File: config.mk
export PLATFORM = ihp-sg13g2
export DESIGN_NAME = mf_disp_fill_engine
export DESIGN_NICKNAME = d
export VERILOG_FILES = /design/src/rtl/mf_disp_fill_engine.sv
export SDC_FILE = /design/constraint.sdc
export NUM_CORES = 1
export LEC_CHECK = 0
export BUFFER_PORTS_ARGS = -buffer_cell sg13g2_buf_4
export CAP_MARGIN = 20
export CORE_MARGIN = 20
export CORE_UTILIZATION = 45
export CTS_BUF_LIST = sg13g2_buf_4 sg13g2_buf_8
export CTS_CLUSTER_SIZE = 8
export DETAILED_ROUTE_END_ITERATION = 10
export GPL_TIMING_DRIVEN = 0
export PLACE_DENSITY = 0.67
export SETUP_SLACK_MARGIN = 0.2
export SYNTH_ARGS = -nofsm -noshare
export SYNTH_HDL_FRONTEND = slang
export SYNTH_SLANG_ARGS = --single-unit
File: constraint.sdc
create_clock -name sys_clk -period 4.3 [get_ports sys_clk]
set_input_delay 0.86 -clock sys_clk [delete_from_list [all_inputs] [get_ports sys_clk]]
set_output_delay 0.86 -clock sys_clk [all_outputs]
set_load 0.005 [all_outputs]
File: src/rtl/mf_disp_fill_engine.sv
// -----------------------------------------------------------------------------
// mf_disp_fill_engine
//
// Rectangle-fill engine and write arbiter in front of the display top's system
// write port. CPU writes pass straight through combinationally and always win.
// In every cycle without a CPU write, a running fill emits one 32-bit word
// write. Together these writes cover a programmed rectangle with a constant
// word, row by row.
//
// Optional feature (compile-time macro): MF_DISP_FILL_PATTERN_EN
//   defined     : register 5 (PATTERN) exists. Odd-indexed rows write
//                 FILL ^ PATTERN and even rows write FILL.
//   not defined : register 5 is ignored and every row writes FILL.
//
// Register map (cfg_wr_addr):
//   0 DST     [FB_ADDR_W-1:0]  start word address
//   1 SIZE    width [DIM_W-1:0], height [16+DIM_W-1:16]
//   2 STRIDE  [FB_ADDR_W-1:0]  row pitch in words
//   3 FILL    [31:0]
//   4 CTRL    bit0 start, bit1 abort (strobes, not stored)
//   5 PATTERN [31:0]           (only with MF_DISP_FILL_PATTERN_EN)
//   Writes to registers 0-3 and 5 are ignored while fill_busy is high.
//
// Ports:
//   sys_clk, resetn                     clock, asynchronous active-low reset
//   cpu_wr_vld/addr/data                CPU write into display space
//   cfg_wr_vld/addr/data                engine register write
//   sys_wr_vld/addr/data                merged write toward the display top
//   fill_busy                           a fill is running
//   fill_done                           one-cycle pulse on completion or abort
// -----------------------------------------------------------------------------
module mf_disp_fill_engine #(
  parameter int FB_ADDR_W = 16,
  parameter int DIM_W     = 8
) (
  input  logic                 sys_clk,
  input  logic                 resetn,
  input  logic                 cpu_wr_vld,
  input  logic [FB_ADDR_W-1:0] cpu_wr_addr,
  input  logic [31:0]          cpu_wr_data,
  input  logic                 cfg_wr_vld,
  input  logic [2:0]           cfg_wr_addr,
  input  logic [31:0]          cfg_wr_data,
  output logic                 sys_wr_vld,
  output logic [FB_ADDR_W-1:0] sys_wr_addr,
  output logic [31:0]          sys_wr_data,
  output logic                 fill_busy,
  output logic                 fill_done
);

  typedef enum logic {
    ST_IDLE = 1'b0,
    ST_RUN  = 1'b1
  } state_t;

  state_t state, state_nxt;
  logic   done_nxt;

  logic [FB_ADDR_W-1:0] dst;
  logic [DIM_W-1:0]     width;
  logic [DIM_W-1:0]     height;
  logic [FB_ADDR_W-1:0] stride;
  logic [31:0]          fill;
`ifdef MF_DISP_FILL_PATTERN_EN
  logic [31:0]          pattern;
`endif

  logic [FB_ADDR_W-1:0] cur_addr;
  logic [FB_ADDR_W-1:0] row_base;
  logic [DIM_W-1:0]     col;
  logic [DIM_W-1:0]     row;

  logic        ctrl_wr, start, abort, size_ok;
  logic        last_col, last_row;
  logic        load, eng_vld;
  logic [31:0] eng_data;

  assign ctrl_wr  = cfg_wr_vld && (cfg_wr_addr == 3'd4);
  assign start    = ctrl_wr && cfg_wr_data[0];
  assign abort    = ctrl_wr && cfg_wr_data[1];
  assign size_ok  = (width != '0) && (height != '0);
  assign last_col = (col == width - DIM_W'(1));
  assign last_row = (row == height - DIM_W'(1));

  // The CPU owns the port whenever it writes; the engine fills idle cycles only.
  assign eng_vld   = (state == ST_RUN) && !cpu_wr_vld;
  // Abort wins over a simultaneous start.
  assign load      = (state == ST_IDLE) && start && !abort && size_ok;
  assign fill_busy = (state == ST_RUN);

`ifdef MF_DISP_FILL_PATTERN_EN
  assign eng_data = row[0] ? (fill ^ pattern) : fill;
`else
  assign eng_data = fill;
`endif

  assign sys_wr_vld  = cpu_wr_vld || eng_vld;
  assign sys_wr_addr = cpu_wr_vld ? cpu_wr_addr : cur_addr;
  assign sys_wr_data = cpu_wr_vld ? cpu_wr_data : eng_data;

  always_comb begin
    state_nxt = state;
    done_nxt  = 1'b0;
    case (state)
      ST_IDLE: begin
        if (start && !abort) begin
          if (size_ok) state_nxt = ST_RUN;
          else         done_nxt  = 1'b1;   // empty rectangle: finish at once
        end
      end
      ST_RUN: begin
        if (abort) begin
          // The engine write in this cycle (if any) still goes out.
          state_nxt = ST_IDLE;
          done_nxt  = 1'b1;
        end else if (eng_vld && last_col && last_row) begin
          state_nxt = ST_IDLE;
          done_nxt  = 1'b1;
        end
      end
      default: state_nxt = ST_IDLE;
    endcase
  end

  always_ff @(posedge sys_clk or negedge resetn) begin
    if (!resetn) begin
      state     <= ST_IDLE;
      fill_done <= 1'b0;
    end else begin
      state     <= state_nxt;
      fill_done <= done_nxt;
    end
  end

  // Configuration registers are frozen while a fill runs.
  always_ff @(posedge sys_clk or negedge resetn) begin
    if (!resetn) begin
      dst     <= '0;
      width   <= '0;
      height  <= '0;
      stride  <= '0;
      fill    <= '0;
`ifdef MF_DISP_FILL_PATTERN_EN
      pattern <= '0;
`endif
    end else if (cfg_wr_vld && !fill_busy) begin
      case (cfg_wr_addr)
        3'd0: dst    <= cfg_wr_data[FB_ADDR_W-1:0];
        3'd1: begin
          width  <= cfg_wr_data[DIM_W-1:0];
          height <= cfg_wr_data[16+DIM_W-1:16];
        end
        3'd2: stride <= cfg_wr_data[FB_ADDR_W-1:0];
        3'd3: fill   <= cfg_wr_data;
`ifdef MF_DISP_FILL_PATTERN_EN
        3'd5: pattern <= cfg_wr_data;
`endif
        default: ;
      endcase
    end
  end

  // Walk counters: they advance only when the engine actually gets the port,
  // so a CPU write simply stalls the walk for one cycle.
  always_ff @(posedge sys_clk or negedge resetn) begin
    if (!resetn) begin
      cur_addr <= '0;
      row_base <= '0;
      col      <= '0;
      row      <= '0;
    end else if (load) begin
      cur_addr <= dst;
      row_base <= dst;
      col      <= '0;
      row      <= '0;
    end else if (eng_vld) begin
      if (last_col) begin
        col      <= '0;
        row      <= row + DIM_W'(1);
        row_base <= row_base + stride;
        cur_addr <= row_base + stride;
      end else begin
        col      <= col + DIM_W'(1);
        cur_addr <= cur_addr + FB_ADDR_W'(1);
      end
    end
  end

endmodule

==> results by group, run 1 <==
Timing
  • Setup Skew: 6.10 ps
  • Final Cycle Share: 67.8%
  • Worst setup margin: 1390 ps
  • Final hold viol count: 0
  • Setup TNS: 0 ps
  • Worst Tran Pin Value: 397 ps
  • Slew Limit Fails: 0
  • Max-fanout violation count: 1
  • Max-slew headroom: 84.2%
  • RSZ-0062 raised after global routing: no
  • Fmax: 0.343 GHz
  • Min cycle time layout: 2910 ps
  • Final setup viols: 0

Finish
  • Leading cell types in the layout, fill and taps excluded: buf_4 (150), dfrbpq_1 (130), mux2_1 (120)
  • Area Growth Syn to Fin: 25.0%
  • Finished layout cell area: 17700 sq um
  • Fraction of layout cells with a size suffix above 1: 20.6%
  • Most common cell after layout, fill and taps aside: buf_4
  • # nets final: 1167
  • Antenna diodes: 0
  • Final core utilization: 57.4%

Floorplanning
  • Starting Density: 45.9%
  • Row count: 46
  • IO Count: 138
  • Tap cells: 0
  • Die height: 217 microns
  • Total core area: 30800 sq um
  • Die area: 47200 sq um
  • Die width: 217 microns

Clock network
  • CTS sink count: 130
  • Clock Root Buffer: buf_8
  • CTS Hold Buffers Added: 0
  • Clock slew at reported path FFs: 30 ps
  • Post-CTS repair timing setup buffer count: 0
  • Total CTS buffers: 49
  • Worst skew pair latency: 300 ps
  • Clock Path Buffers: 3
  • CTS tree: done
  • Post-cts sizing count: 0
  • H-tree depth: 5

Placed design
  • Dpl hpwl: 26.1 mm
  • Placed inst area: 16500 sq um
  • Port Buffers: 136
  • DP Worst Slack: 1350 ps
  • RD Place Congestion: 0.546

Drt
  • Metal4 Wirelength: 1.43 mm
  • Metal2 wire length: 15.7 mm
  • Via count: 6647
  • Antenna-violating nets left: 0
  • Routed len/inst: 30.6 microns
  • Drt drc: 0
  • Post-Route WL: 33.0 mm
  • Metal3 Wirelength: 15.8 mm
  • Vias per cell: 6.15
  • First DRT Iteration DRCs: 314
  • Initial DRT Pass Iterations: 4

Worst setup path
  • Critical-path cell list: buf_1, buf_1, buf_1, buf_1, mux2_1, buf_4
  • Setup crit end kind: output pin
  • Worst R2R Setup Slack: 1980 ps
  • Slowest cell delay on critical path: 330 ps
  • Most used cell along the critical path: buf_1
  • CP max FO: 8
  • CP max-delay cell: buf_1
  • Crit path kind: input port to output pin
  • Crit path DAT: 2050 ps
  • Crit path launch type: input port
  • CP Data Required Time: 3440 ps

Logic synthesis
  • YS warnings: 1
  • Compound-gate portion of the synthesized area: 11.2%
  • Simple-gate share of the synthesized area: 17.4%
  • Main flop type after synthesis: dfrbpq_1
  • Syn nets: 925
  • Syn Inst Count: 838
  • Register area share after synthesis: 45.0%
  • Post-Syn Area: 14200 sq um
  • Post-synthesis mux area share: 15.5%
  • Unique masters post-synth: 33
  • #FFs+latches synth: 130
  • Xor/xnor cell area share of the yosys netlist: 4.82%
  • Syn_area_per_cell: 16.9 sq um
  • Largest family of logic cells by synthesized area: simple AND/OR/NAND/NOR gates

Power and ir drop
  • PwrDens: 268 nW/um^2
  • Leak: 0.950 uW
  • VDD IR max: 5520 uV

GRT
  • Grt ovf: 0
  • First-pass GRT wire length: 50.1 mm
  • Largest net degree at the start of global routing: 17
  • Total track usage: 9.35%
  • Initial antenna violation count: 0
  • Number of global-route vias before repair: 6933

Status
  • Failing checks: fanout limit
  • Status: complete, but fails checks

Run
  • Max-Cap Viols: 0

Min path
  • Min-Delay Path Class: flip-flop to flip-flop
## critical path, delay by kind of cell
family | cells | cell delay, ps
buf+inv | 5 | 940
mux | 1 | 250
## path summary, 6_finish.rpt
kind	start	end	depth (start not counted)
worst min register to register	dst[0]$_DFFE_PN0P_	dst[0]$_DFFE_PN0P_	2
worst max register to register	width[1]$_DFFE_PN0P_	row_base[14]$_DFFE_PN0P_	13
worst max-delay path	cpu_wr_vld	sys_wr_data[7]	6
worst min-delay path	dst[0]$_DFFE_PN0P_	dst[0]$_DFFE_PN0P_	2
max in group asynchronous	resetn	row[1]$_DFFE_PN0P_	5
min in group asynchronous	resetn	width[3]$_DFFE_PN0P_	2
## synth_stat cells (2+ instances only)
cell type  instances  area [sq um]
nor3_1            18           163
xnor2_1           28           406
and2_1            15           136
a221oi_1           6          87.1
nor2_1            48           348
buf_4             14           203
o21ai_1           81           735
and3_1             7          88.9
nor4_1            10           109
nand3b_1           5          63.5
dfrbpq_1         130          6370
buf_2             11          99.8
inv_1             30           163
buf_1             47           341
xor2_1            19           276
buf_8              2          47.2
nor2b_1           14           127
or2_1             10          90.7
and4_1             4          58.1
nand2b_1          10          90.7
nor4_2             2          43.5
nor2_2             5          54.4
nand3_1           34           308
mux2_1           120          2180
nand4_1           19           207
a21oi_1           49           445
or3_1              6          76.2
nand2_1           64           464
a22oi_1           11           119
a21o_1            16           203
## kinds of logic after synthesis
| kind of cell | Yosys count |
|---|---|
| compound gates | 163 |
| xor+xnor | 47 |
| buf+inv | 104 |
| flops | 130 |
| mux | 121 |
| simple gates | 273 |
## power breakdown
part           internal (uW)  switching [uW]
sequential              2160             182
combinational            622             545
clock                    833             404
## flip-flops by register name, indices dropped and copies added (netlist names)
register	count
row_base	16
stride	16
fill_done	1
height	8
width	8
dst	16
cur_addr	16
row	8
col	8
eng_data	32
fill_busy	1
## metal layers
metal	vias up	part of all wire [%]	GRT usage [%]
Metal2	2993	48	21.4
Metal3	137	48	16.5
Metal4	10	4.3	0
Metal1	3507	-	-
Metal5	-	0.24	0
## layout make-up
class | count | area, sq um
flip-flops and latches | 130 | 6370
clock inverters | 2 | 10.9
repair buffers | 191 | 2370
plain buffers | 74 | 691
clock buffers | 49 | 1160
fillers | 1640 | 13100
inverters | 30 | 163
multi-input cells | 604 | 6930
## through the flow
| stage | power (uW) | hold WS, ps | cells |
|---|---|---|---|
| floorplan | 3090 | 262 | 838 |
| global placement | 3470 | 274 | 974 |
| detailed placement | 3510 | 277 | 1029 |
| CTS | 4760 | 285 | 1080 |
| global route | 4970 | 297 | 1080 |
| finish | 4740 | 286 | 1080 |
Note: power is estimated with default switching activity, not from simulation.
==> run 2: changes to the inputs <==
Settings changed: ABC_AREA from default to 1.
Clock period 4.3 ns to 2.7 ns, I/O delays scaled along.
==> results by group, run 2 <==
Logic synthesis
  • Largest family of logic cells by synthesized area: simple AND/OR/NAND/NOR gates
  • Syn_area_per_cell: 15.0 sq um (-11%)
  • Synth area leaders: dfrbpq_1 (49%), nand2_1 (7.9%), o21ai_1 (7.8%)
  • Register area share after synthesis: 48.7% (+3.7 points)
  • Syn nets: 958 (+3.6%)
  • Simple-gate share of the synthesized area: 18.6% (+1.3 points)
  • Post-synthesis mux area share: 5.55% (-10 points)
  • #FFs+latches synth: 130 (unchanged)
  • Main flop type after synthesis: dfrbpq_1
  • Syn Inst Count: 871 (+3.9%)
  • Area share of the largest cell type after synthesis: 48.7% (+3.7 points)
  • Unique masters post-synth: 33 (unchanged)
  • Xor/xnor cell area share of the yosys netlist: 3.88% (-0.94 points)
  • Synth cell count leaders: nand2_1 (142), dfrbpq_1 (130), o21ai_1 (113)
  • YS warnings: 1 (unchanged)
  • Post-Syn Area: 13100 sq um (-7.5%)
  • Cell accounting for the most synthesized area: dfrbpq_1
  • Count leader, synth: nand2_1
  • Compound-gate portion of the synthesized area: 15.7% (+4.5 points)

Placed design
  • Dpl hpwl: 24.2 mm (-7.4%)
  • RD Place Congestion: 0.585 (+7.2%)
  • Port Buffers: 136 (unchanged)
  • DP Worst Slack: 38.8 ps (-1310 ps)

Floorplanning
  • Row count: 44 (-4.3%)
  • IO Count: 138 (unchanged)
  • Die width: 211 microns (-3.1%)
  • Total core area: 28300 sq um (-8.2%)
  • Die area: 44300 sq um (-6.2%)
  • Starting Density: 46.3% (+0.36 points)
  • Die height: 211 microns (-3.1%)
  • Tap cells: 0 (unchanged)

Drt
  • Antenna-violating nets left: 0 (unchanged)
  • First DRT Iteration DRCs: 286 (-8.9%)
  • Vias per cell: 5.73 (-7.0%)
  • Post-Route WL: 30.5 mm (-7.6%)
  • Routed len/inst: 27.2 microns (-11%)
  • Drt drc: 0 (unchanged)
  • Via count: 6430 (-3.3%)
  • Initial DRT Pass Iterations: 4 (unchanged)

Timing
  • Setup TNS: 0 ps (unchanged)
  • Final hold viol count: 0 (unchanged)
  • Max-slew headroom: 88.9% (+4.8 points)
  • Max-fanout violation count: 1 (unchanged)
  • Setup Skew: 4.77 ps (-1.33 ps)
  • Slew Limit Fails: 0 (unchanged)
  • RSZ-0062 raised after global routing: no
  • Final Cycle Share: 85.3%
  • Final setup viols: 0 (unchanged)
  • Worst setup margin: 397 ps (-989 ps)
  • Worst Tran Pin Value: 278 ps (-119 ps)
  • Fmax: 0.434 GHz
  • Min cycle time layout: 2300 ps

Worst setup path
  • Critical path buffers and inverters: 6 (+1)
  • Setup crit end kind: output pin
  • Most used cell along the critical path: buf_1
  • Worst R2R Path Depth: 22 (+9)
  • CP Data Required Time: 2160 ps (-1280 ps)
  • CP max-delay cell: buf_1
  • Critical-path cell list: buf_4, buf_1, buf_1, buf_1, buf_1, mux2_1, buf_4
  • Stages on worst setup path: 7 (+1)
  • Crit path DAT: 1760 ps (-290 ps)
  • Crit path launch type: input port
  • CP max FO: 8 (unchanged)
  • Crit path kind: input port to output pin
  • Slowest cell delay on critical path: 280 ps (-50 ps)
  • CP top delay family: buffers and inverters

Clock network
  • Clock slew at reported path FFs: 20 ps (about the same)
  • H-tree depth: 5 (unchanged)
  • CTS sink count: 130 (unchanged)
  • CTS Hold Buffers Added: 0 (unchanged)
  • Total CTS buffers: 49 (unchanged)
  • CTS tree: done
  • Clock Path Buffers: 3 (unchanged)
  • Worst skew pair latency: 300 ps (about the same)
  • Clock Root Buffer: buf_8

Finish
  • Area Growth Syn to Fin: 27.9%
  • Largest register FFs: 32 (unchanged)
  • Filler cells: 1504 (-8.3%)
  • Most common cell after layout, fill and taps aside: nand2_1
  • Antenna diodes: 0 (unchanged)
  • Fraction of layout cells with a size suffix above 1: 21.5% (+0.90 points)
  • # nets final: 1210 (+3.7%)
  • Leading cell types in the layout, fill and taps excluded: nand2_1 (142), buf_4 (139), dfrbpq_1 (130)

Power and ir drop
  • VDD IR max: 6760 uV (+22%)
  • PwrDens: 457 nW/um^2 (+71%)
  • Leak: 0.845 uW (-11%)

Min path
  • Min-Delay Path Class: flip-flop to flip-flop
  • Hold Path Depth: 2 (unchanged)

GRT
  • Total track usage: 9.24% (-0.12 points)
  • Initial antenna violation count: 0 (unchanged)
  • Number of global-route vias before repair: 6877 (-0.81%)
  • Grt ovf: 0 (unchanged)
  • Largest net degree at the start of global routing: 17 (unchanged)
  • First-pass GRT wire length: 46.7 mm (-6.7%)

Status
  • Status: complete, but fails checks
  • Failing checks: fanout limit

Run
  • Max-Cap Viols: 0 (unchanged)
-- run 2: cell types whose count changed in the layout (fill, tap and decap cells not counted), sizes merged, moves of 10 or more --
cell and change:
nand2 +84, mux2 -81, inv +78, o21ai +32, nor2 +30, buf -24, a21oi +18, nand4 -15
xor2 -13, and2 -12, nor4 -11, nand3 -10
-- run 2: timing repair --
action,CTS,global route
endpoints found under the hold margin,0,0
setup buffers,2,2
gates resized for setup,3,3
pin swaps,1,1
setup endpoints to repair,13,36
-- run 2: per-stage QoR --
stage | instances | hold WS [ps] | utilization (%) | area [sq um] | power [uW]
4_1_cts | 1121 | 291 | 59.1 | 16700 | 7660
2_1_floorplan | 871 | 266 | - | 13100 | 4990
6_report | 1123 | 290 | 59.2 | 16700 | 7650
3_3_place_gp | 1007 | 281 | 53.3 | 15100 | 5610
3_5_place_dp | 1068 | 284 | 54.9 | 15500 | 5690
5_1_grt | 1123 | 305 | 59.2 | 16700 | 8040
-- run 2: final timing paths --
path                                       start                        to  slack, ps
min in group asynchronous                 resetn   cur_addr[3]$_DFFE_PN0P_        810
min reg2reg                  dst[10]$_DFFE_PN0P_       dst[10]$_DFFE_PN0P_        290
max in group asynchronous                 resetn     stride[2]$_DFFE_PN0P_       1310
min                          dst[10]$_DFFE_PN0P_       dst[10]$_DFFE_PN0P_        290
max reg2reg                height[0]$_DFFE_PN0P_  row_base[10]$_DFFE_PN0P_        420
max                                   cpu_wr_vld           sys_wr_data[18]        400
-- run 2: layout make-up --
cell class / instances / area, sq um / share of cell area, %
clock buffers: 49 / 1160 / 6.91
inverters: 108 / 622 / 3.72
clock inverters: 2 / 10.9 / 0.0651
plain buffers: 40 / 361 / 2.16
flip-flops and latches: 130 / 6370 / 38.1
multi-input cells: 593 / 5740 / 34.3
repair buffers: 201 / 2470 / 14.8
-- run 2: worst reg2reg max path, stage delays in order, from the launching register on --
cell      delay (ps)
dfrbpq_1         210
nor3_2           130
inv_1             80
nor2_2            80
inv_1             50
nor2_2            60
inv_1             50
nor3_1           140
inv_1             60
o21ai_1          120
nor2b_1           60
buf_4             80
buf_2            120
nor2_1           110
buf_8            100
buf_2            120
nor2_2            70
buf_8             90
inv_8             40
buf_4             90
buf_2            140
nor2_1            60
a22oi_1           90
-- run 2: kinds of logic (layout without fill, tap and decap cells) --
kind of cell	Yosys count	after routing
multiplexers	40	40
AND/OR/NAND/NOR	302	302
AO/OA/AOI/OAI	216	216
buffers and inverters	148	400
XOR/XNOR	35	35
flip-flops	130	130
-- run 2: power breakdown --
group	switching [uW]	internal [uW]
combinational	975	923
clock	639	1330
sequential	328	3460
total	1940	5710
-- run 2: per-layer routing --
layer / vias to the layer above / wire length (microns) / global-route usage, %
Metal5: - / 13 / 0
Metal4: 2 / 991 / 0.328
Metal3: 103 / 15700 / 16.7
Metal2: 2860 / 13800 / 20.3
Metal1: 3465 / - / -
==> run 3: changes to the inputs <==
Settings changed: ABC_AREA 1 to default, SKIP_LAST_GASP from default to 1.
==> results by group, run 3 (same netlist as run 1, synthesis figures left out) <==
Floorplanning
  • Die width: 217 microns (+3.2%)
  • Starting Density: 45.9% (-0.36 points)
  • Tap cells: 0 (unchanged)
  • IO Count: 138 (unchanged)
  • Die height: 217 microns (+3.2%)
  • Row count: 46 (+4.5%)
  • Total core area: 30800 sq um (+9.0%)
  • Die area: 47200 sq um (+6.6%)

Drt
  • Post-Route WL: 33.1 mm (+8.6%)
  • Vias per cell: 6.17 (+7.8%)
  • Routed len/inst: 30.6 microns (+13%)
  • First DRT Iteration DRCs: 323 (+13%)
  • Via count: 6677 (+3.8%)
  • Initial DRT Pass Iterations: 4 (unchanged)
  • Antenna-violating nets left: 0 (unchanged)
  • Drt drc: 0 (unchanged)

Worst setup path
  • Worst R2R Setup Slack: 480 ps (+60 ps)
  • CP Data Required Time: 2160 ps (about the same)
  • Crit path DAT: 1730 ps (-30 ps)
  • Setup crit end kind: output pin
  • CP max FO: 8 (unchanged)
  • Crit path launch type: input port
  • Crit path kind: input port to output pin

Timing
  • Slew Limit Fails: 0 (unchanged)
  • RSZ-0062 raised after global routing: no
  • Min cycle time layout: 2270 ps (-29.7 ps)
  • Max-fanout violation count: 1 (unchanged)
  • Setup TNS: 0 ps (unchanged)
  • Final setup viols: 0 (unchanged)
  • Setup Skew: 6.09 ps (+1.32 ps)
  • Max-slew headroom: 83.5% (-5.4 points)
  • Fmax: 0.440 GHz (+1.3%)
  • Final Cycle Share: 84.2% (-1.1 points)
  • Worst Tran Pin Value: 413 ps (+135 ps)
  • Final hold viol count: 0 (unchanged)

Min path
  • Min-Delay Path Class: flip-flop to flip-flop

Power and ir drop
  • PwrDens: 427 nW/um^2 (-6.6%)
  • Leak: 0.949 uW (+12%)
  • VDD IR max: 10200 uV (+51%)
  • Tot Pwr: 7570 uW (-1.1%)

Clock network
  • Clock slew at reported path FFs: 30 ps (about the same)
  • H-tree depth: 5 (unchanged)
  • Worst skew pair latency: 310 ps (about the same)
  • CTS Hold Buffers Added: 0 (unchanged)
  • CTS sink count: 130 (unchanged)
  • CTS tree: done
  • Total CTS buffers: 49 (unchanged)
  • Clock Path Buffers: 3 (unchanged)
  • Clock Root Buffer: buf_8

Finish
  • Most common cell after layout, fill and taps aside: buf_4
  • # nets final: 1169 (-3.4%)
  • Largest register FFs: 32 (unchanged)
  • Area occupied by multi-input gates: 6930 sq um (+21%)
  • Area Growth Syn to Fin: 25.1%
  • Fraction of layout cells with a size suffix above 1: 20.5% (-0.94 points)
  • Leading cell types in the layout, fill and taps excluded: buf_4 (150), dfrbpq_1 (130), mux2_1 (120)
  • Antenna diodes: 0 (unchanged)
  • Filler cells: 1641 (+9.1%)
  • Storage element area: 6370 sq um (unchanged)
  • Final core utilization: 57.5% (-1.7 points)

GRT
  • Total track usage: 9.35% (+0.12 points)
  • Number of global-route vias before repair: 6933 (+0.81%)
  • Initial antenna violation count: 0 (unchanged)
  • Largest net degree at the start of global routing: 17 (unchanged)
  • Grt ovf: 0 (unchanged)
  • First-pass GRT wire length: 50.1 mm (+7.1%)

Placed design
  • Port Buffers: 136 (unchanged)
  • Dpl hpwl: 26.1 mm (+8.0%)
  • RD Place Congestion: 0.546 (-6.7%)

Run
  • Max-Cap Viols: 0 (unchanged)

Status
  • Failing checks: fanout limit
  • Status: complete, but fails checks
==> run 3: cell types whose count changed in the layout (fill, tap and decap cells not counted), moves of 18 or more <==
cell | before | now
o21ai_1 | 113 | 81
nand2_1 | 142 | 64
inv_1 | 99 | 32
buf_1 | 85 | 104
nor2_1 | 67 | 48
a21oi_1 | 67 | 49
mux2_1 | 40 | 120
==> run 3: final timing paths <==
path | depth (start not counted) | to | startpoint
worst min register to register | 2 | dst[0]$_DFFE_PN0P_ | dst[0]$_DFFE_PN0P_
min in group asynchronous | 2 | width[3]$_DFFE_PN0P_ | resetn
max in group asynchronous | 5 | row[1]$_DFFE_PN0P_ | resetn
worst max-delay path | 6 | sys_wr_data[7] | cpu_wr_vld
worst min-delay path | 2 | dst[0]$_DFFE_PN0P_ | dst[0]$_DFFE_PN0P_
worst max register to register | 13 | cur_addr[9]$_DFFE_PN0P_ | width[1]$_DFFE_PN0P_
==> run 3: routing by layer <==
metal,wire [microns],track usage (%)
Metal5,51,0
Metal4,1150,0
Metal3,15900,16.5
Metal2,16000,21.4
==> run 3: repair_timing <==
action,4_1_cts,5_1_grt
resized for setup,0,0
setup buffers,0,2
endpoints found under the hold margin,0,0
setup endpoints to repair,0,1
==> run 3: cell type report <==
cell class | instances | area share (%)
sequential | 130 | 36.0
clock buffer | 49 | 6.53
timing repair buffer | 193 | 13.5
buffer | 74 | 3.90
clock inverter | 2 | 0.0615
multi-input combinational | 604 | 39.1
inverter | 30 | 0.922
==> run 3: stage by stage <==
stage / cells / hold WS [ps] / worst slack, ps / instance area (sq um)
3_5_place_dp: 1029 / 277 / 377 / 16500
5_1_grt: 1082 / 297 / 309 / 17700
6_report: 1082 / 285 / 427 / 17700
2_1_floorplan: 838 / 262 / 984 / 14200
4_1_cts: 1080 / 285 / 359 / 17700
3_3_place_gp: 974 / 274 / 616 / 16100
==> run 3: power breakdown <==
group          switching [uW]  total, uW  internal (uW)
Sequential                291       3730           3440
Combinational             870       1860            990
Clock                     650       1980           1330
Total                    1810       7570           5750
==> run 3: critical path: stages <==
cell	delay, ps
buf_1	80
buf_1	230
buf_1	210
buf_1	340
mux2_1	250
buf_4	80
